This design was run with a modified .lib file in place of the original IHP SG13G2 PDK's. Gate delays, capacitances and power were changed (see the excerpt below), so these are not the results of the original IHP SG13G2. The PDK's .lef, .gds and wire RC files are unchanged.

==> src/rtl/fifo_rd_drain_if.sv <==
// Signal bundle between the FIFO read port, the drain controller and the serial transmitter.
// master = drain controller, slave = FIFO/transmitter environment.
interface fifo_rd_drain_if #(
  parameter int D_SIZE = 8,
  parameter int CNT_W  = 16
);
  logic              i_en;
  logic              i_empty;
  logic [D_SIZE-1:0] i_r_data;
  logic              i_tx_busy;
  logic              o_r_inc;
  logic [D_SIZE-1:0] o_tx_data;
  logic              o_tx_valid;
  logic              o_busy;
  logic              o_drop;
  logic [CNT_W-1:0]  o_word_cnt;

  modport master (
    input  i_en, i_empty, i_r_data, i_tx_busy,
    output o_r_inc, o_tx_data, o_tx_valid, o_busy, o_drop, o_word_cnt
  );

  modport slave (
    output i_en, i_empty, i_r_data, i_tx_busy,
    input  o_r_inc, o_tx_data, o_tx_valid, o_busy, o_drop, o_word_cnt
  );
endinterface

==> src/rtl/fifo_rd_drain.sv <==
// Read-side FIFO consumer: pops one word at a time and hands it to a busy-flagged
// transmitter with handshake timeout, inter-frame gap and a delivered-word counter.
module fifo_rd_drain #(
  parameter int D_SIZE  = 8,
  parameter int TO_W    = 8,
  parameter int TIMEOUT = 200,
  parameter int GAP     = 2,
  parameter int CNT_W   = 16
) (
  input logic             i_r_clk,
  input logic             i_r_rstn,
  fifo_rd_drain_if.master bus
);

  localparam int GAP_W = (GAP > 1) ? $clog2(GAP) : 1;
  localparam logic [TO_W-1:0]  TO_LAST  = TO_W'(TIMEOUT - 1);
  localparam logic [GAP_W-1:0] GAP_LAST = GAP_W'((GAP > 0) ? GAP - 1 : 0);

  // IDLE wait for work | POP strobe FIFO | SEND offer word | WAIT busy high | GAP frame spacing
  typedef enum logic [2:0] {
    S_IDLE,
    S_POP,
    S_SEND,
    S_WAIT,
    S_GAP
  } state_t;

  state_t            r_state;
  logic [TO_W-1:0]   r_to_cnt;
  logic [GAP_W-1:0]  r_gap_cnt;
  logic              r_r_inc;
  logic [D_SIZE-1:0] r_tx_data;
  logic              r_tx_valid;
  logic              r_busy;
  logic              r_drop;
  logic [CNT_W-1:0]  r_word_cnt;

  always_ff @(posedge i_r_clk) begin
    if (!i_r_rstn) begin
      r_state    <= S_IDLE;
      r_to_cnt   <= '0;
      r_gap_cnt  <= '0;
      r_r_inc    <= 1'b0;
      r_tx_data  <= '0;
      r_tx_valid <= 1'b0;
      r_busy     <= 1'b0;
      r_drop     <= 1'b0;
      r_word_cnt <= '0;
    end else begin
      r_r_inc <= 1'b0;
      r_drop  <= 1'b0;
      case (r_state)
        S_IDLE: begin
          if (bus.i_en && !bus.i_empty) begin
            r_state <= S_POP;
            r_r_inc <= 1'b1;
            r_busy  <= 1'b1;
          end
        end
        S_POP: begin
          r_tx_data  <= bus.i_r_data;
          r_tx_valid <= 1'b1;
          r_to_cnt   <= '0;
          r_state    <= S_SEND;
        end
        S_SEND: begin
          // An acknowledge on the final timeout cycle still counts as delivered.
          if (bus.i_tx_busy) begin
            r_state    <= S_WAIT;
            r_tx_valid <= 1'b0;
            r_to_cnt   <= '0;
            r_word_cnt <= r_word_cnt + 1'b1;
          end else if (r_to_cnt == TO_LAST) begin
            r_state    <= S_IDLE;
            r_tx_valid <= 1'b0;
            r_busy     <= 1'b0;
            r_drop     <= 1'b1;
            r_to_cnt   <= '0;
          end else begin
            r_to_cnt <= r_to_cnt + 1'b1;
          end
        end
        S_WAIT: begin
          if (!bus.i_tx_busy) begin
            if (GAP > 0) begin
              r_state   <= S_GAP;
              r_gap_cnt <= '0;
            end else begin
              r_state <= S_IDLE;
              r_busy  <= 1'b0;
            end
          end
        end
        S_GAP: begin
          if (r_gap_cnt == GAP_LAST) begin
            r_state   <= S_IDLE;
            r_busy    <= 1'b0;
            r_gap_cnt <= '0;
          end else begin
            r_gap_cnt <= r_gap_cnt + 1'b1;
          end
        end
        default: begin
          r_state    <= S_IDLE;
          r_tx_valid <= 1'b0;
          r_busy     <= 1'b0;
        end
      endcase
    end
  end

  assign bus.o_r_inc    = r_r_inc;
  assign bus.o_tx_data  = r_tx_data;
  assign bus.o_tx_valid = r_tx_valid;
  assign bus.o_busy     = r_busy;
  assign bus.o_drop     = r_drop;
  assign bus.o_word_cnt = r_word_cnt;

endmodule
==> src/flat_wrapper.sv <==
// flat-port wrapper written by rule: the top's interface ports become plain ports
module fifo_rd_drain_flat 
#(
  parameter int D_SIZE  = 8,
  parameter int TO_W    = 8,
  parameter int TIMEOUT = 200,
  parameter int GAP     = 2,
  parameter int CNT_W   = 16
)
  (i_r_clk, i_r_rstn, bus_i_en, bus_i_empty, bus_i_r_data, bus_i_tx_busy, bus_o_r_inc, bus_o_tx_data, bus_o_tx_valid, bus_o_busy, bus_o_drop, bus_o_word_cnt);
  fifo_rd_drain_if #(.D_SIZE(D_SIZE), .CNT_W(CNT_W)) bus_i ();
  input logic i_r_clk;
  input logic i_r_rstn;
  input wire logic [$bits(bus_i.i_en)-1:0] bus_i_en;
  input wire logic [$bits(bus_i.i_empty)-1:0] bus_i_empty;
  input wire logic [$bits(bus_i.i_r_data)-1:0] bus_i_r_data;
  input wire logic [$bits(bus_i.i_tx_busy)-1:0] bus_i_tx_busy;
  output wire logic [$bits(bus_i.o_r_inc)-1:0] bus_o_r_inc;
  output wire logic [$bits(bus_i.o_tx_data)-1:0] bus_o_tx_data;
  output wire logic [$bits(bus_i.o_tx_valid)-1:0] bus_o_tx_valid;
  output wire logic [$bits(bus_i.o_busy)-1:0] bus_o_busy;
  output wire logic [$bits(bus_i.o_drop)-1:0] bus_o_drop;
  output wire logic [$bits(bus_i.o_word_cnt)-1:0] bus_o_word_cnt;
  assign bus_i.i_en = bus_i_en;
  assign bus_i.i_empty = bus_i_empty;
  assign bus_i.i_r_data = bus_i_r_data;
  assign bus_i.i_tx_busy = bus_i_tx_busy;
  assign bus_o_r_inc = bus_i.o_r_inc;
  assign bus_o_tx_data = bus_i.o_tx_data;
  assign bus_o_tx_valid = bus_i.o_tx_valid;
  assign bus_o_busy = bus_i.o_busy;
  assign bus_o_drop = bus_i.o_drop;
  assign bus_o_word_cnt = bus_i.o_word_cnt;
  fifo_rd_drain #(.D_SIZE(D_SIZE), .TO_W(TO_W), .TIMEOUT(TIMEOUT), .GAP(GAP), .CNT_W(CNT_W)) u_core (.i_r_clk(i_r_clk), .i_r_rstn(i_r_rstn), .bus(bus_i));
endmodule
==> config.mk <==
export PLATFORM = ihp-sg13g2
export DESIGN_NAME = fifo_rd_drain_flat
export DESIGN_NICKNAME = d
export VERILOG_FILES = /design/src/rtl/fifo_rd_drain_if.sv /design/src/rtl/fifo_rd_drain.sv /design/src/flat_wrapper.sv
export SDC_FILE = /design/constraint.sdc
export NUM_CORES = 1
export LEC_CHECK = 0
export ABC_AREA = 1
export BUFFER_PORTS_ARGS = -buffer_cell sg13g2_buf_1
export CAP_MARGIN = 10
export CORE_MARGIN = 35
export CORE_UTILIZATION = 35
export CTS_CLUSTER_SIZE = 8
export DETAILED_ROUTE_END_ITERATION = 8
export LIB_FILES = /design/modified/sg13g2_stdcell_typ_1p20V_25C.lib
export SYNTH_ARGS = -nofsm -noshare
export SYNTH_HDL_FRONTEND = slang
export SYNTH_SLANG_ARGS = --single-unit
==> constraint.sdc <==
create_clock -name i_r_clk -period 2.1 [get_ports i_r_clk]
set_input_delay 0.105 -clock i_r_clk [delete_from_list [all_inputs] [get_ports i_r_clk]]
set_output_delay 0.105 -clock i_r_clk [all_outputs]
set_load 0.005 [all_outputs]
==> ihp-sg13g2_excerpts/config.mk <==
# Some lines of ihp-sg13g2/config.mk
# The design's config.mk overrides what is set with ?=.
export DONT_USE_CELLS += \
sg13g2_lgcp_1 \
sg13g2_sighold \
sg13g2_slgcp_1 \
sg13g2_dfrbp_2
export IO_PLACER_V ?= Metal2
export IO_PLACER_H ?= Metal3
export CORE_MARGIN ?= 17.5
export PLACE_DENSITY ?= 0.65
export MIN_ROUTING_LAYER    ?= Metal2
export MAX_ROUTING_LAYER    ?= Metal5
==> ihp-sg13g2_excerpts/tech.lef <==
# Some lines of ihp-sg13g2/lef/sg13g2_tech.lef
LAYER Metal1
  TYPE ROUTING ;
  DIRECTION HORIZONTAL ;
  PITCH 0.42 ;
  WIDTH 0.16 ;
END Metal1
LAYER Metal2
  TYPE ROUTING ;
  DIRECTION VERTICAL ;
  PITCH 0.48 ;
  WIDTH 0.20 ;
END Metal2
LAYER Metal3
  TYPE ROUTING ;
  DIRECTION HORIZONTAL ;
  PITCH 0.42 ;
  WIDTH 0.20 ;
END Metal3
LAYER Metal4
  TYPE ROUTING ;
  DIRECTION VERTICAL ;
  PITCH 0.48 ;
  WIDTH 0.20 ;
END Metal4
LAYER Metal5
  TYPE ROUTING ;
  DIRECTION HORIZONTAL ;
  PITCH 0.42 ;
  WIDTH 0.20 ;
END Metal5
# Some lines of ihp-sg13g2/lef/sg13g2_stdcell.lef
SITE CoreSite
  CLASS CORE ;
  SIZE 0.48 BY 3.78 ;
END CoreSite
==> ihp-sg13g2_excerpts/setRC.tcl <==
# Some lines of ihp-sg13g2/setRC.tcl
# Resistance in kohm and capacitance in pF, per um of wire. Final timing uses extracted values instead.
set_layer_rc -layer Metal2 -resistance 2.53519E-03 -capacitance 1.69121E-04
set_layer_rc -layer Metal3 -resistance 1.54329E-03 -capacitance 1.82832E-04
set_layer_rc -layer Metal4 -resistance 6.31424E-04 -capacitance 1.66454E-04
set_layer_rc -layer Metal5 -resistance 6.84051E-04 -capacitance 8.57431E-05
set_wire_rc -signal -resistance 2.07259E-03 -capacitance 1.73072E-04
set_wire_rc -clock -resistance 2.48603E-03 -capacitance 1.44812E-04
==> ihp-sg13g2_excerpts/modified/cells.lib <==
/* Modified .lib (not the original IHP SG13G2 values) */
/* An excerpt, not the whole library; the values are the modified ones that the flow read. It holds,
   for a selection of cell families, the type with the most total area after synthesis (run 1). Some
   cells of the worst setup path after synthesis (run 1) are included. Delay tables are given for
   some arcs of that path, cut to the rows and columns near its slews and loads. The other tables
   are samples, cut to their first index points. Other cells, attributes and tables are omitted. */
/* /design/modified/sg13g2_stdcell_typ_1p20V_25C.lib (modified) */
library (sg13g2_stdcell_typ_1p20V_25C) {
  delay_model : table_lookup;
  capacitive_load_unit (1,pf);
  leakage_power_unit : "1pW";
  time_unit : "1ns";
  voltage_unit : "1V";
  input_threshold_pct_fall : 50;
  input_threshold_pct_rise : 50;
  nom_voltage : 1.2;
  output_threshold_pct_fall : 50;
  output_threshold_pct_rise : 50;
  slew_lower_threshold_pct_fall : 20;
  slew_lower_threshold_pct_rise : 20;
  slew_upper_threshold_pct_fall : 80;
  slew_upper_threshold_pct_rise : 80;
  power_lut_template (POWER_7x7ds1) {
    variable_1 : input_transition_time;
    variable_2 : total_output_net_capacitance;
  }
  lu_table_template (TIMING_DELAY_7x7ds1) {
    variable_1 : input_net_transition;
    variable_2 : total_output_net_capacitance;
  }
  power_lut_template (passive_POWER_7x1ds1) {
    variable_1 : input_transition_time;
  }
  cell (sg13g2_a21oi_1) {
    area : 9.072;
    cell_leakage_power : 163.702;
    pin (Y) {
      direction : "output";
      function : "!((A1*A2)+B1)";
      timing () {
        related_pin : "A1";
        timing_sense : negative_unate;
        timing_type : combinational;
        cell_rise (TIMING_DELAY_7x7ds1) {
          index_1 ("0.0186, 0.0966");
          index_2 ("0.001, 0.0234, 0.039");
          values ( \
            "0.0436265, 0.166194, 0.249924", \
            "0.0675625, 0.196381, 0.280506" \
          );
        }
      }
    }
    pin (A1) {
      direction : "input";
      capacitance : 0.00201933;
      rise_capacitance : 0.00200057;
      fall_capacitance : 0.00203809;
    }
    pin (A2) {
      direction : "input";
      capacitance : 0.00204316;
      rise_capacitance : 0.0020742;
      fall_capacitance : 0.00201212;
    }
    pin (B1) {
      direction : "input";
      capacitance : 0.00192845;
      rise_capacitance : 0.0019757;
      fall_capacitance : 0.00188122;
    }
  }
  cell (sg13g2_and3_1) {
    area : 12.7008;
    cell_leakage_power : 177.461;
    pin (X) {
      direction : "output";
      function : "(A*B*C)";
      timing () {
        related_pin : "A";
        timing_sense : positive_unate;
        timing_type : combinational;
        cell_rise (TIMING_DELAY_7x7ds1) {
          index_1 ("0.0186, 0.0966");
          index_2 ("0.001, 0.0234, 0.039");
          values ( \
            "0.104284, 0.191989, 0.242986", \
            "0.141172, 0.229469, 0.2808" \
          );
        }
      }
    }
    pin (A) {
      direction : "input";
      capacitance : 0.00251036;
      rise_capacitance : 0.00250331;
      fall_capacitance : 0.0025174;
    }
    pin (B) {
      direction : "input";
      capacitance : 0.00248927;
      rise_capacitance : 0.00253096;
      fall_capacitance : 0.00244757;
    }
    pin (C) {
      direction : "input";
      capacitance : 0.00249726;
      rise_capacitance : 0.00255084;
      fall_capacitance : 0.00244367;
    }
  }
  cell (sg13g2_buf_1) {
    area : 7.2576;
    cell_leakage_power : 115.833;
    pin (X) {
      direction : "output";
      function : "A";
      timing () {
        related_pin : "A";
        timing_sense : positive_unate;
        timing_type : combinational;
        cell_rise (TIMING_DELAY_7x7ds1) {
          index_1 ("0.0186, 0.0966");
          index_2 ("0.001, 0.0234, 0.039");
          values ( \
            "0.0601381, 0.139531, 0.192258", \
            "0.100399, 0.180566, 0.233379" \
          );
        }
      }
    }
    pin (A) {
      direction : "input";
      capacitance : 0.00203705;
      rise_capacitance : 0.00206346;
      fall_capacitance : 0.00201065;
    }
  }
  cell (sg13g2_dfrbpq_1) {
    area : 48.9888;
    cell_leakage_power : 612.619;
    pin (Q) {
      direction : "output";
      function : "IQ";
      timing () {
        related_pin : "CLK";
        timing_sense : non_unate;
        timing_type : rising_edge;
        cell_rise (TIMING_DELAY_7x7ds1) {
          index_1 ("0.0186, 0.0966");
          index_2 ("0.001, 0.0234");
          values ( \
            "0.193827, 0.274729", \
            "0.240415, 0.32203" \
          );
        }
      }
    }
    pin (CLK) {
      direction : "input";
      capacitance : 0.00249271;
      rise_capacitance : 0.00267242;
      fall_capacitance : 0.00228306;
      internal_power () {
        rise_power (passive_POWER_7x1ds1) {
          index_1 ("0.0186, 0.0966, 0.174");
          values ( \
            "0.0131457, 0.012686, 0.0127174" \
          );
        }
      }
    }
    pin (D) {
      direction : "input";
      capacitance : 0.00127766;
      rise_capacitance : 0.00126858;
      fall_capacitance : 0.00128675;
    }
    pin (RESET_B) {
      direction : "input";
      capacitance : 0.00457799;
      rise_capacitance : 0.00458693;
      fall_capacitance : 0.00457054;
    }
    ff (IQ,IQN) {
      clear : "RESET_B'";
      clocked_on : "CLK";
      next_state : "D";
    }
  }
  cell (sg13g2_inv_1) {
    area : 5.4432;
    cell_leakage_power : 99.5451;
    pin (Y) {
      direction : "output";
      function : "!(A)";
      timing () {
        related_pin : "A";
        timing_sense : negative_unate;
        timing_type : combinational;
        cell_rise (TIMING_DELAY_7x7ds1) {
          index_1 ("0.0186, 0.0966");
          index_2 ("0.001, 0.0234, 0.039");
          values ( \
            "0.0135727, 0.056032, 0.0845704", \
            "0.02629, 0.0840701, 0.113746" \
          );
        }
      }
      internal_power () {
        related_pin : "A";
        rise_power (POWER_7x7ds1) {
          index_1 ("0.0186, 0.0966");
          index_2 ("0.001, 0.0234");
          values ( \
            "0.00150319, 0.001933", \
            "0.00150274, 0.00169374" \
          );
        }
      }
    }
    pin (A) {
      direction : "input";
      capacitance : 0.00266673;
      rise_capacitance : 0.00271486;
      fall_capacitance : 0.00261861;
    }
  }
  cell (sg13g2_nand2_1) {
    area : 7.2576;
    cell_leakage_power : 145.43;
    pin (Y) {
      direction : "output";
      function : "!(A*B)";
    }
    pin (A) {
      direction : "input";
      capacitance : 0.0023376;
      rise_capacitance : 0.00237139;
      fall_capacitance : 0.00230382;
    }
    pin (B) {
      direction : "input";
      capacitance : 0.00241228;
      rise_capacitance : 0.00250778;
      fall_capacitance : 0.00231676;
    }
  }
  cell (sg13g2_nand3_1) {
    area : 9.072;
    pin (Y) {
      direction : "output";
      function : "!(A*B*C)";
      timing () {
        related_pin : "A";
        timing_sense : negative_unate;
        timing_type : combinational;
        cell_fall (TIMING_DELAY_7x7ds1) {
          index_1 ("0.0186, 0.0966, 0.174");
          index_2 ("0.001, 0.0234");
          values ( \
            "0.0351437, 0.144194", \
            "0.0555365, 0.173665", \
            "0.0685066, 0.201863" \
          );
        }
      }
    }
    pin (A) {
      direction : "input";
      capacitance : 0.00233261;
      rise_capacitance : 0.00236175;
      fall_capacitance : 0.00230348;
    }
    pin (B) {
      direction : "input";
      capacitance : 0.00243769;
      rise_capacitance : 0.00252308;
      fall_capacitance : 0.0023523;
    }
    pin (C) {
      direction : "input";
      capacitance : 0.00241313;
      rise_capacitance : 0.0025112;
      fall_capacitance : 0.00231505;
    }
  }
  cell (sg13g2_nor2_1) {
    area : 7.2576;
    cell_leakage_power : 161.701;
    pin (Y) {
      direction : "output";
      function : "!(A+B)";
      internal_power () {
        related_pin : "B";
        rise_power (POWER_7x7ds1) {
          index_1 ("0.0186, 0.0966, 0.174");
          index_2 ("0.001, 0.0234");
          values ( \
            "0.00339231, 0.0040268", \
            "0.00326562, 0.00364214", \
            "0.00349964, 0.00360855" \
          );
        }
      }
    }
    pin (A) {
      direction : "input";
      capacitance : 0.00261498;
      rise_capacitance : 0.00259047;
      fall_capacitance : 0.00263949;
    }
    pin (B) {
      direction : "input";
      capacitance : 0.00251039;
      rise_capacitance : 0.00257378;
      fall_capacitance : 0.00244699;
    }
  }
  cell (sg13g2_nor3_1) {
    area : 9.072;
    pin (Y) {
      direction : "output";
      function : "!(A+B+C)";
      timing () {
        related_pin : "C";
        timing_sense : negative_unate;
        timing_type : combinational;
        cell_rise (TIMING_DELAY_7x7ds1) {
          index_1 ("0.0186, 0.0966");
          index_2 ("0.001, 0.0234, 0.039");
          values ( \
            "0.0362802, 0.168896, 0.259061", \
            "0.0527525, 0.188311, 0.27883" \
          );
        }
      }
    }
    pin (A) {
      direction : "input";
      capacitance : 0.00258944;
      rise_capacitance : 0.00255431;
      fall_capacitance : 0.00262457;
    }
    pin (B) {
      direction : "input";
      capacitance : 0.00259914;
      rise_capacitance : 0.00259088;
      fall_capacitance : 0.00260742;
    }
    pin (C) {
      direction : "input";
      capacitance : 0.00249293;
      rise_capacitance : 0.00255951;
      fall_capacitance : 0.00242635;
    }
  }
  cell (sg13g2_nor3_2) {
    area : 16.3296;
    pin (Y) {
      direction : "output";
      function : "!(A+B+C)";
      timing () {
        related_pin : "B";
        timing_sense : negative_unate;
        timing_type : combinational;
        cell_fall (TIMING_DELAY_7x7ds1) {
          index_1 ("0.0186, 0.0966");
          index_2 ("0.001, 0.0468");
          values ( \
            "0.0171575, 0.0521649", \
            "0.0349882, 0.0830999" \
          );
        }
      }
    }
    pin (A) {
      direction : "input";
      capacitance : 0.00495333;
      rise_capacitance : 0.00489676;
      fall_capacitance : 0.0050099;
    }
    pin (B) {
      direction : "input";
      capacitance : 0.00494655;
      rise_capacitance : 0.00494513;
      fall_capacitance : 0.00494796;
    }
    pin (C) {
      direction : "input";
      capacitance : 0.00479179;
      rise_capacitance : 0.00493911;
      fall_capacitance : 0.00464446;
    }
  }
  cell (sg13g2_o21ai_1) {
    area : 9.072;
    cell_leakage_power : 224.153;
    pin (Y) {
      direction : "output";
      function : "!((A1+A2)*B1)";
      timing () {
        related_pin : "A1";
        timing_sense : negative_unate;
        timing_type : combinational;
        cell_rise (TIMING_DELAY_7x7ds1) {
          index_1 ("0.0186, 0.0966, 0.174");
          index_2 ("0.001, 0.0234");
          values ( \
            "0.0581521, 0.194555", \
            "0.082953, 0.222748", \
            "0.0990791, 0.246876" \
          );
        }
      }
    }
    pin (A1) {
      direction : "input";
      capacitance : 0.0030344;
      rise_capacitance : 0.00311776;
      fall_capacitance : 0.00295103;
    }
    pin (A2) {
      direction : "input";
      capacitance : 0.00300654;
      rise_capacitance : 0.00317479;
      fall_capacitance : 0.00283829;
    }
    pin (B1) {
      direction : "input";
      capacitance : 0.00288867;
      rise_capacitance : 0.00296966;
      fall_capacitance : 0.00280768;
    }
  }
  cell (sg13g2_tiehi) {
    area : 7.2576;
    cell_leakage_power : 73.7439;
    pin (L_HI) {
      direction : "output";
      function : "1";
    }
  }
  cell (sg13g2_xnor2_1) {
    area : 14.5152;
    cell_leakage_power : 315.523;
    pin (Y) {
      direction : "output";
      function : "!(A^B)";
      timing () {
        related_pin : "A";
        timing_sense : non_unate;
        timing_type : combinational;
        cell_rise (TIMING_DELAY_7x7ds1) {
          index_1 ("0.0186, 0.0966, 0.174");
          index_2 ("0.001, 0.0234");
          values ( \
            "0.0516763, 0.177094", \
            "0.0778409, 0.207654", \
            "0.0940948, 0.234049" \
          );
        }
      }
    }
    pin (A) {
      direction : "input";
      capacitance : 0.00517205;
      rise_capacitance : 0.00520258;
      fall_capacitance : 0.00514151;
    }
    pin (B) {
      direction : "input";
      capacitance : 0.00468125;
      rise_capacitance : 0.00470084;
      fall_capacitance : 0.00466165;
    }
  }
}
(results with the modified .lib)
* Word-level counts from Yosys, hierarchy flattened
Index checks and enable logic that the tools add are counted.
** Word-level totals
- Input port bits :: 13
- Output and inout bits :: 28
- Word-level logic and storage cells :: 62
- Register bits :: 40
** Cells by class
- Reduce and logical (&&, ||, !) cells :: 14
- Bitwise gates (word level) :: 4
- Multiplexer cells :: 21
- Add/sub/neg operators :: 3
- Equal/unequal tests :: 11
** Operators with widths (number)
- 16-bit by 1-bit adder with 16-bit output (second input constant) :: 1
- 8-bit two-way mux :: 2
- 8-bit case mux with 2 select lines :: 1
- 3-bit two-way mux :: 5
- 3-bit case mux with 5 select lines :: 1
- 1-bit two-way mux :: 9
- 8-bit by 1-bit adder with 8-bit output (second input constant) :: 1
- 8-bit equality test (second input constant) :: 1
- 2-bit AND reduction :: 4
- 3-bit by 2-bit equality test with 1-bit output (second input constant) :: 2
- 2-bit by 1-bit inequality test with 1-bit output (second input constant) :: 3
- 3-bit OR reduction :: 2
- 5-bit AND reduction :: 1
- 2-bit inequality test (second input constant) :: 2
- 1-bit inverter :: 4
- 1-bit case mux with 4 select lines :: 1
- 4-bit AND reduction :: 1
- 2-bit nonzero test :: 2
- 3-bit by 1-bit equality test with 1-bit output (second input constant) :: 1
- 3-bit equality test (second input constant) :: 1
- 3-bit zero test :: 1
- 3-bit by 2-bit inequality test with 1-bit output (second input constant) :: 1
- 1-bit case mux with 3 select lines :: 1
- 1-bit case mux with 2 select lines :: 1
- other kinds (4) :: 4

* Depth between registers and ports, before layout
Gate-level depths: netlist (run 1).
- Word-level depth :: 4
- Mapped depth :: 13
- Mapped depth without buffers :: 13

* Least setup slack after synthesis (run 1)
Ideal clock, no wire load.
- Path kind :: reg2reg
- From :: register u_core.r_state[1]
- To :: register u_core.r_word_cnt[15], in the netlist u_core.bus.o_word_cnt[15]
- Arrival :: 0.946 ns
- Path slack :: 1.004 ns
- Clock period less this slack :: 1.096 ns
- Cell stages (with the launch flop) :: 10
- Setup time :: 0.149 ns
- Cells stage by stage :: dfrbpq_1 -> nand2_2 -> nor3_2 -> nand3_1 -> nor4_2 -> nand3_1 -> nor3_2 -> nand3_1 -> nor3_1 -> nor3_2
** On the way
- Longest elaborated chain between the ends :: 2
** RTL lines
- start, declared :: line fifo_rd_drain.sv:28 : state_t r_state;
- start signal, assigned :: line fifo_rd_drain.sv:40 : r_state <= S_IDLE;
- start signal, assigned :: line fifo_rd_drain.sv:55 : r_state <= S_POP;
- start signal, assigned :: line fifo_rd_drain.sv:64 : r_state <= S_SEND;
- 3-bit by 2-bit equality test with 1-bit output :: line fifo_rd_drain.sv:52 : case (r_state)
- 2-bit AND reduction (no source line)
- end signal, assigned :: line fifo_rd_drain.sv:72 : r_word_cnt <= r_word_cnt + 1'b1;
- end, declared :: line fifo_rd_drain.sv:36 : logic [CNT_W-1:0] r_word_cnt;
No other way between the ends.
A chain may end at the register's enable or synchronous reset.

* Worst setup path after layout (run 1)
Same ends and word-level chain as after synthesis.

* The excerpt's cells in the synthesized netlist (run 1)
** Cells by type
- dfrbpq_1 :: number 40, area 1959.6 um^2
- nor2_1 :: number 45, area 326.6 um^2
- nor3_1 :: number 28, area 254.0 um^2
- inv_1 :: number 42, area 228.6 um^2
- a21oi_1 :: number 13, area 117.9 um^2
- o21ai_1 :: number 13, area 117.9 um^2
- nand2_1 :: number 13, area 94.3 um^2
- nor3_2 :: number 4, area 65.3 um^2
- buf_1 :: number 4, area 29.0 um^2
- nand3_1 :: number 3, area 27.2 um^2
- xnor2_1 :: number 1, area 14.5 um^2
- and3_1 :: number 1, area 12.7 um^2
- tiehi :: number 1, area 7.3 um^2
- other types (8) :: number 12, area 134.3 um^2
- all cells :: number 220, area 3389.3 um^2

* Cell delays on the worst setup path before layout (run 1)
Ideal clock, no wire load.
** Launch
- Path kind :: reg2reg
- Launch clock arrival :: 0.0000 ns
** Arcs
- dfrbpq_1 :: timing arc CLK to Q, edge in and out rise to rise, input transition 0.0000 ns, fanout 4, load capacitance 0.0125 pF, cell delay 0.2241 ns, arrival at the output 0.2241 ns
- nand2_2 :: timing arc B to Y, edge in and out rise to fall, input transition 0.0760 ns, fanout 3, load capacitance 0.0095 pF, cell delay 0.0572 ns, arrival at the output 0.2813 ns
- nor3_2 :: timing arc C to Y, edge in and out fall to rise, input transition 0.0367 ns, fanout 7, load capacitance 0.0177 pF, cell delay 0.0844 ns, arrival at the output 0.3657 ns
- nand3_1 :: timing arc A to Y, edge in and out rise to fall, input transition 0.0969 ns, fanout 4, load capacitance 0.0121 pF, cell delay 0.1141 ns, arrival at the output 0.4798 ns
- nor4_2 :: timing arc D to Y, edge in and out fall to rise, input transition 0.1042 ns, fanout 4, load capacitance 0.0099 pF, cell delay 0.0942 ns, arrival at the output 0.5740 ns
- nand3_1 :: timing arc A to Y, edge in and out rise to fall, input transition 0.0999 ns, fanout 3, load capacitance 0.0097 pF, cell delay 0.1023 ns, arrival at the output 0.6762 ns
- nor3_2 :: timing arc C to Y, edge in and out fall to rise, input transition 0.0905 ns, fanout 4, load capacitance 0.0099 pF, cell delay 0.0720 ns, arrival at the output 0.7482 ns
- nand3_1 :: timing arc A to Y, edge in and out rise to fall, input transition 0.0708 ns, fanout 3, load capacitance 0.0097 pF, cell delay 0.0937 ns, arrival at the output 0.8419 ns
- nor3_1 :: timing arc C to Y, edge in and out fall to rise, input transition 0.0876 ns, fanout 1, load capacitance 0.0050 pF, cell delay 0.0747 ns, arrival at the output 0.9166 ns
- nor3_2 :: timing arc B to Y, edge in and out rise to fall, input transition 0.0727 ns, fanout 1, load capacitance 0.0013 pF, cell delay 0.0298 ns, arrival at the output 0.9464 ns
** End of the path
- Arrival :: 0.9464 ns
- Required time :: 1.9507 ns
- Path slack :: 1.0043 ns

(results with the modified .lib)
==> qor.csv, run 1 <==
metric,value,unit
critPathRequiredTime,2230,ps
synthToLayoutAreaGrowth,22.86,%
ant_nets,0,
wl_metal2,3464,um
path_class,flop to flop,
slew_viol_final,0,
cp-end-kind,flop,
synth.yosys.seq_area_share,0.5782,
p_switching,0.3942,mW
yosysUniqueCellTypes,21,
viasPerCell,5.010,
crit_path_start_kind,flop,
cellPowerDensity,519.2,nW/um^2
taps,0,
drv_fanout,0,
grt_pass1_vias,1617,
rsz0062_at_grt,false,
io_buffers,40,
insertion_delay,280,ps
antenna_found_initial,0,
routed_wl,6404,um
finalNetCount,329,
hold_path.class,primary input to flop,
nFillCells,588,
multi_input_area,1154,um^2
p_total,2.162,mW
post-cts-setup-buffers,0,
yosysTopAreaCellShare,0.5782,
first_iter_violations,39,
root_buffer,buf_4,
synth_compound_area_frac,0.06959,
arrival,1460,ps
fin_util,0.4500,
post_synth_and_or_nand_nor_area_fraction,0.2666,
peakVddDrop,4.230,mV
wl_metal4,53,um
fin_crit,1337,ps
ys_ff_latch,40,
synth_mux_area_frac,0,
core_area,9253,um^2
start_util,0.3663,
cts.htree.levels,3,
overflow,0,
synth_area,3389,um^2
dp_hpwl,5384,um
intPower,1.768,mW
r2r_cells,10,
max_freq,0.7479,GHz
clkTransAtPathRegs,50,ps
synth.most_common_cell,nor2_1,
clkSinkCount,40,
cap_viol_max_count,0,
synthCells,220,
cts_buffer_depth,2,
drc_errors,0,
tritoncts,built,
fin_worst_skew,7.752,ps
maxSlewHeadroom,0.9269,
fin_crit_sh,0.6367,
rows,25,
gp_congestion,0.4843,
cp_max_fo,7,
die_h,168.4,um
seq_area,1960,um^2
setup_viol,0,
diodes,0,
yosys.area_share.xor_xnor,0.004283,
hold_path_depth,3,
routed-wl-metal3,2886,um
dieArea,28360,um^2
yosysTopAreaCell,dfrbpq_1,
drive_above_1_share,0.05414,
p_comb_frac,0.168,
grt_first_pass_wirelength,9914,um
ctsResizeCount,0,
synthTopCellsByArea,"dfrbpq_1, nor2_1, nor3_1",
io_pins,41,
synth_warnings,1,
finalHoldViolCount,0,
ys_top_cells_by_count,"nor2_1, inv_1, dfrbpq_1",
die_w,168.4,um
worst_pin_slew,183.3,ps
drt_pre_antenna_iters,4,
tns,0,ps
outcome,"finished, final reports clean",
cts_buffers,9,
synth_comb_area_leader,simple AND/OR/NAND/NOR gates,
total_leakage_power,419.3,nW
p_clk_frac,0.163,
synthFlopType,dfrbpq_1,
synth_area_per_cell,15.41,um^2
postCtsHoldBufs,2,
grt_max_degree,9,
vias,1573,
wl_per_cell,20.39,um
p_sw_frac,0.1823,
grtUsageTotal,0.03177,
seqPwrFrac,0.670,
==> final cells by class <==
cell class                      count  area share
Tie cell                           40     0.06972
Inverter                           43     0.05752
Multi-Input combinational cell    132      0.2771
Timing Repair Buffer               50     0.09368
Sequential cell                    40      0.4706
Clock buffer                        9     0.03137
==> power groups by stage <==
| stage | Combinational, mW | Clock [mW] | Sequential [mW] |
|---|---|---|---|
| finish | 0.363 | 0.352 | 1.45 |
| global route | 0.419 | 0.393 | 1.45 |
| CTS | 0.367 | 0.365 | 1.45 |
| detailed placement | 0.361 | 0 | 1.47 |
| global placement | 0.359 | 0 | 1.46 |
| floorplan | 0.224 | 0 | 1.46 |
==> registers in the layout, indices dropped and copies added (netlist names) <==
name	cells
u_core.bus.o_busy	1
u_core.r_gap_cnt	1
u_core.bus.o_tx_data	8
u_core.r_to_cnt	8
u_core.r_state	3
u_core.bus.o_tx_valid	1
u_core.bus.o_r_inc	1
u_core.bus.o_word_cnt	16
u_core.bus.o_drop	1
==> per-layer routing <==
layer / GRT usage / up-vias / share of wire
Metal3: 0.05501 / 9 / 0.45
Metal2: 0.07388 / 677 / 0.54
Metal5: 0 / - / 0
Metal4: 0 / 0 / 0.0083
Metal1: - / 887 / -
==> metrics by stage <==
stage	hold WS (ps)	setup WS [ps]	instance area, um^2	instances
2_1_floorplan	164.8	1004	3672	259
3_3_place_gp	249.3	903.8	3984	302
3_5_place_dp	252.2	799.5	3984	302
4_1_cts	8.010	768.7	4148	313
5_1_grt	11.37	629.6	4164	314
6_report	24.97	763.0	4164	314
==> cell families (layout without fill, tap and decap cells) <==
family	Yosys count	in the layout
compound gates	26	26
flops	40	40
simple gates	105	105
other cells	1	40
xor+xnor	1	1
buf+inv	47	102
==> worst max-delay path: stages (launching register included) <==
cell and delay (ps):
dfrbpq_1 270, nand2_2 70, nor3_2 120, nand3_1 150, nor4_2 120, nand3_1 120, nor3_2 90, nand3_1 130
nor2_2 60, nor2_1 30, nor3_2 40
==> final timing paths <==
path | startpoint | endpoint | slack, ps
hold / removal | bus_i_r_data[3] | u_core.bus.o_tx_data[3] | 20
setup reg to reg | u_core.r_state[1] | u_core.bus.o_word_cnt[15] | 760
setup / recovery | u_core.r_state[1] | u_core.bus.o_word_cnt[15] | 760
hold reg to reg | u_core.bus.o_tx_data[3] | u_core.bus.o_tx_data[3] | 320
==> placed cells by master, fill, tap and decap left out, drive strengths merged <==
| cell type | Yosys | layout |
|---|---|---|
| tiehi | 1 | 40 |
| nand3 | 3 | 3 |
| inv | 43 | 43 |
| a21oi | 13 | 13 |
| nand2 | 14 | 14 |
| nand4 | 1 | 1 |
| and2 | 1 | 1 |
| nor2 | 46 | 46 |
| dfrbpq | 40 | 40 |
| xnor2 | 1 | 1 |
| o21ai | 13 | 13 |
| nor4 | 4 | 4 |
| buf | 4 | 56 |
| and3 | 1 | 1 |
| dlygate4sd3 | 0 | 3 |
| nor2b | 3 | 3 |
| nor3 | 32 | 32 |
No activity file was read; power rests on OpenSTA's default activity.
==> run 2, diff against run 1 <==
Settings changed: ABC_AREA 1 to 0.
Clock period 2.1 ns to 1.1 ns, I/O delays scaled along.
(results with the modified .lib)
==> qor.csv, run 2 <==
metric,value,unit,change
die_h,173.6,um,was 168.4 um
fin_crit,1150,ps,was 1337 ps
die_w,173.6,um,was 168.4 um
dieArea,30120,um^2,was 28360 um^2
cellPowerDensity,667.7,nW/um^2,was 519.2 nW/um^2
io_buffers,40,,unchanged
worst_pin_slew,165.6,ps,was 183.3 ps
synthTopCellsByArea,"dfrbpq_1, a21oi_1, o21ai_1",,"was dfrbpq_1, nor2_1, nor3_1"
yosysTopAreaCellShare,0.5220,,was 0.5782
synth_area_per_cell,16.83,um^2,was 15.41 um^2
wl_per_cell,21.81,um,was 20.39 um
finalNetCount,371,,was 329
peakVddDrop,4.417,mV,was 4.230 mV
tns,-180.1,ps,was 0 ps
outcome,"complete, but fails checks",,"was finished, final reports clean"
path_class,flop to flop,,unchanged
arrival,1270,ps,was 1460 ps
rows,26,,was 25
p_total,3.287,mW,was 2.162 mW
ys_top_cells_by_count,"dfrbpq_1, a21oi_1, nor2_1",,"was nor2_1, inv_1, dfrbpq_1"
synth_warnings,1,,unchanged
holdWs,41.85,ps,was 24.97 ps
rsz0062_at_grt,true,,was false
clkSinkCount,40,,unchanged
io_pins,41,,unchanged
root_buffer,buf_4,,unchanged
r2r_cells,5,,was 10
final_cell_mix,"buf_1, tiehi, dfrbpq_1",,"was buf_1, nor2_1, inv_1"
critPathRequiredTime,1220,ps,was 2230 ps
core_area,10140,um^2,was 9253 um^2
r2r_slack,-50,ps,was 760 ps
worstHoldStart,bus_i_en,,was bus_i_r_data[3]
viasPerCell,5.270,,was 5.010
drt_pre_antenna_iters,4,,unchanged
synthCells,223,,was 220
maxSlewHeadroom,0.9339,,was 0.9269
slowest_stage,dfrbpq_1,,unchanged
cap_viol_max_count,0,,unchanged
drive_above_1_share,0.06742,,was 0.05414
hold_path.class,primary input to flop,,unchanged
grt_pass1_vias,1932,,was 1617
start_util,0.3701,,was 0.3663
yosysTopAreaCell,dfrbpq_1,,unchanged
tritoncts,built,,unchanged
max_freq,0.8693,GHz,was 0.7479 GHz
dp_cells,337,,was 302
slowest_delay,230,ps,was 270 ps
hold_path_depth,4,,was 3
cts_buffers,9,,unchanged
ant_nets,0,,unchanged
largest_reg_flops,16,,unchanged
fin_crit_sh,1.046,,was 0.6367
dpl_cell_area,4600,um^2,was 3984 um^2
fin_util,0.4853,,was 0.4500
antenna_found_initial,0,,unchanged
ys_ff_latch,40,,unchanged
drc_errors,0,,unchanged
yosysUniqueCellTypes,30,,was 21
violations,negative setup slack,,
dp_hpwl,6110,um,was 5384 um
clkTransAtPathRegs,50,ps,about the same
r2r-start,u_core.bus.o_word_cnt[0],,was u_core.r_state[1]
synth_area,3754,um^2,was 3389 um^2
cts.htree.levels,3,,unchanged
routed_wl,7764,um,was 6404 um
drv_fanout,0,,unchanged
crit_path_start_kind,flop,,unchanged
slew_viol_final,0,,unchanged
synth.yosys.seq_area_share,0.5220,,was 0.5782
final_common_cell,buf_1,,unchanged
grtUsageTotal,0.03583,,was 0.03177
gp_congestion,0.4970,,was 0.4843
setup_slack,-50.35,ps,was 763.0 ps
diodes,0,,unchanged
overflow,0,,unchanged
post-place-ws,-51.67,ps,was 799.5 ps
cp-end-kind,flop,,unchanged
r2r_end,u_core.bus.o_word_cnt[15],,unchanged
synthFlopType,dfrbpq_1,,unchanged
cts_buffer_depth,2,,unchanged
fin_worst_skew,7.105,ps,was 7.752 ps
first_iter_violations,67,,was 39
total_leakage_power,432.6,nW,was 419.3 nW
vias,1876,,was 1573
synth.most_common_cell,dfrbpq_1,,was nor2_1
fin_cells,356,,was 314
cp_cell_sequence,nand4_1 -> or4_1 -> buf_2 -> or3_1 -> a21oi_1,,was nand2_2 -> nor3_2 -> nand3_1 -> nor4_2 -> nand3_1 -> nor3_2 -> nand3_1 -> nor2_2 -> nor2_1 -> nor3_2
taps,0,,unchanged
final_area,4922,um^2,was 4164 um^2
hold_path_end,u_core.bus.o_r_inc,,was u_core.bus.o_tx_data[3]
grt_max_degree,9,,unchanged
setup_viol,7,,was 0
grt_first_pass_wirelength,12280,um,was 9914 um
cp_max_fo,6,,was 7
finalHoldViolCount,0,,unchanged
insertion_delay,280,ps,about the same
synthToLayoutAreaGrowth,31.13,%,was 22.86%
crit_start,u_core.bus.o_word_cnt[0],,was u_core.r_state[1]
## run 2: changes by cell type after synthesis, sizes merged, moves of 5 or more
cell	change
nor2	-25
a21oi	+8
xnor2	+9
and4	+5
nand4	+7
nand2b	+14
nor3	-27
or3	+8
buf	+6
inv	-32
## run 2: timing repair
action                     CTS  global route
pin swaps                    1             3
hold buffers                 8             0
gates resized for setup      2             9
setup endpoints to repair    8            28
hold endpoints to repair     8             0
setup buffers                2             0
## run 2: logic make-up (layout without fill, tap and decap cells)
logic type                after synthesis  count (layout)  share of synthesized area
and+or+nand+nor                       102             102                     0.2605
AOI/OAI and AO/OA                      44              44                     0.1131
DFF                                    40              40                     0.5220
buffers and inverters                  21             115                    0.04157
xor gates and xnor gates               12              12                    0.04640
muxes                                   3               3                    0.01450
other                                   1              40                   0.001933
## run 2: cell type report
type | instances | area [um^2]
multi-input cells | 161 | 1644
repair buffers | 95 | 834.6
fillers | 632 | 5220
inverters | 11 | 59.88
tie cells | 40 | 290.3
clock buffers | 9 | 130.6
flip-flops and latches | 40 | 1963
## run 2: how the worst max path moves through the flow
stage	to	slack (ps)
floorplan	u_core.bus.o_word_cnt[8]	-20
global route	u_core.bus.o_word_cnt[15]	-120
finish	u_core.bus.o_word_cnt[15]	-50
detailed placement	u_core.bus.o_word_cnt[15]	-50
CTS	u_core.bus.o_word_cnt[9]	-70
global placement	u_core.bus.o_word_cnt[15]	-5
## run 2: power by group
group / switching (mW) / internal [mW]
combinational: 0.0922 / 0.121
sequential: 0.00865 / 2.37
clock: 0.309 / 0.382
total: 0.409 / 2.88
## run 2: critical path, delay by kind of cell, from the launching register on
family | cells | cell delay (ps)
buffers and inverters | 1 | 140
flip-flops | 1 | 230
AND/OR/NAND/NOR | 3 | 550
AO/OA/AOI/OAI | 1 | 60
## run 2: routing by layer
metal	wire length, um	share of wire	vias up	GRT usage
Metal5	0	0	-	0
Metal4	103	0.013	0	0
Metal3	3226	0.42	30	0.05377
Metal2	4434	0.57	806	0.09381
Metal1	-	-	1040	-
==> run 3, diff against run 2 <==
Settings changed: CORE_ASPECT_RATIO from default to 1.2.
(results with the modified .lib)
==> qor.csv, run 3 (same netlist as run 2, synthesis figures left out) <==
metric,value,unit,change
start_util,0.3640,,was 0.3701
grtUsageTotal,0.03596,,was 0.03583
dp_hpwl,6226,um,was 6110 um
clkSinkCount,40,,unchanged
nFillCells,635,,was 632
insertion_delay,280,ps,about the same
routed-wl-metal3,3309,um,was 3226 um
cp_cell_sequence,nand2b_2 -> or4_1 -> buf_2 -> buf_1 -> o21ai_1 -> a21oi_2,,was nand4_1 -> or4_1 -> buf_2 -> or3_1 -> a21oi_1
critPathRequiredTime,1230,ps,was 1220 ps
core_area,10310,um^2,was 10140 um^2
drv_fanout,0,,unchanged
drive_above_1_share,0.09444,,was 0.06742
use_metal3,0.05503,,was 0.05377
grtUsagemetal4,0,,unchanged
violations,negative setup slack,,unchanged
antenna_found_initial,0,,unchanged
wl_metal2,4485,um,was 4434 um
grt_first_pass_wirelength,12170,um,was 12280 um
path_buf_inv,2,,was 1
root_buffer,buf_4,,unchanged
p_total,3.306,mW,was 3.287 mW
rows,29,,was 26
dp_cells,336,,was 337
grt_max_degree,9,,unchanged
ant_nets,0,,unchanged
dieArea,30180,um^2,was 30120 um^2
first_iter_violations,73,,was 67
grt_pass1_vias,1914,,was 1932
tritoncts,built,,unchanged
cellPowerDensity,655.7,nW/um^2,was 667.7 nW/um^2
fin_crit,1111,ps,was 1150 ps
slowest_delay,280,ps,was 230 ps
fin_cells,360,,was 356
max_freq,0.8998,GHz,was 0.8693 GHz
setup_slack,-11.31,ps,was -50.35 ps
setup_viol,1,,was 7
peakVddDrop,4.901,mV,was 4.417 mV
io_pins,41,,unchanged
routed_wl,7901,um,was 7764 um
grt_util_metal2,0.09243,,was 0.09381
outcome,"complete, but fails checks",,unchanged
final_common_cell,buf_1,,unchanged
cts_buffers,9,,unchanged
path_class,flop to flop,,unchanged
drc_errors,0,,unchanged
maxSlewHeadroom,0.9320,,was 0.9339
gp_congestion,0.5075,,was 0.4970
diodes,0,,unchanged
finalHoldViolCount,0,,unchanged
hold_path.class,primary input to flop,,unchanged
wl_metal4,106,um,was 103 um
cts.htree.levels,3,,unchanged
drt_pre_antenna_iters,4,,unchanged
clkTransAtPathRegs,50,ps,about the same
synthToLayoutAreaGrowth,34.32,%,was 31.13%
crit_path_start_kind,flop,,unchanged
cts_buffer_depth,2,,unchanged
fin_crit_sh,1.010,,was 1.046
top_usage_layer,Metal2,,unchanged
io_buffers,40,,unchanged
worst_pin_slew,170.4,ps,was 165.6 ps
wl_per_cell,21.95,um,was 21.81 um
rsz0062_at_grt,true,,unchanged
largest_reg_flops,16,,unchanged
total_leakage_power,439.8,nW,was 432.6 nW
die_w,164.5,um,was 173.6 um
taps,0,,unchanged
cp_max_fo,4,,was 6
fin_worst_skew,11.96,ps,was 7.105 ps
final_cell_mix,"buf_1, tiehi, dfrbpq_1",,unchanged
slew_viol_final,0,,unchanged
finalNetCount,375,,was 371
overflow,0,,unchanged
cp-end-kind,flop,,unchanged
critPathTopFamily,simple AND/OR/NAND/NOR gates,,unchanged
slowest_stage,or4_1,,was dfrbpq_1
arrival,1240,ps,was 1270 ps
cap_viol_max_count,0,,unchanged
vias,1896,,was 1876
die_h,183.5,um,was 173.6 um
viasPerCell,5.267,,was 5.270
[run 3: changes by cell type in the layout (fill, tap and decap cells not counted), sizes merged]
| cell | previous run | this run |
|---|---|---|
| buf | 96 | 100 |
[run 3: worst paths after layout]
check	start	endpoint	slack, ps	depth (start not counted)
min	bus_i_en	u_core.bus.o_r_inc	50	4
min reg2reg	u_core.bus.o_tx_data[1]	u_core.bus.o_tx_data[1]	340	2
max reg2reg	u_core.r_state[0]	u_core.bus.o_word_cnt[14]	-10	6
max	u_core.r_state[0]	u_core.bus.o_word_cnt[14]	-10	6
[run 3: layer usage]
metal | part of all wire | vias to the layer above
Metal1 | - | 1047
Metal2 | 0.57 | 821
Metal3 | 0.42 | 28
Metal4 | 0.013 | 0
Metal5 | 0 | -
[run 3: timing repair]
action                                 in CTS  in global routing
setup buffers                               3                  4
hold buffers                                8                  0
setup endpoints to repair                  13                 23
endpoints found under the hold margin       8                  0
pin swaps                                   4                  8
gates resized for setup                     5                 18
[run 3: worst reg2reg max path: stages (launching register included)]
cell and delay, ps:
dfrbpq_1 230, nand2b_2 90, or4_1 280, buf_2 130, buf_1 80, o21ai_1 90, a21oi_2 60
[run 3: report_power, final]
part	internal (mW)	total [mW]	switching, mW
Combinational	0.135	0.229	0.0946
Sequential	2.37	2.38	0.00858
Clock	0.383	0.695	0.313
Total	2.89	3.31	0.416
[run 3: final cells by class]
type,count,area (um^2),area share
flip-flops and latches,40,1963,0.3893
multi-input cells,161,1675,0.3321
repair buffers,99,923.5,0.1832
tie cells,40,290.3,0.05757
clock buffers,9,130.6,0.02591
inverters,11,59.88,0.01187
[run 3: through the flow]
step           TNS, ps  utilization  hold WS [ps]  worst slack (ps)  cell area, um^2
6_report        -11.31       0.4889         49.28            -11.31             5042
5_1_grt         -482.2       0.4889         26.82            -87.38             5042
4_1_cts              0       0.4775         35.51             1.711             4924
3_5_place_dp    -14.82       0.4467         230.9            -7.986             4607
3_3_place_gp         0       0.4467         226.8             29.04             4607
2_1_floorplan   -43.59            -         114.4            -19.77             4048
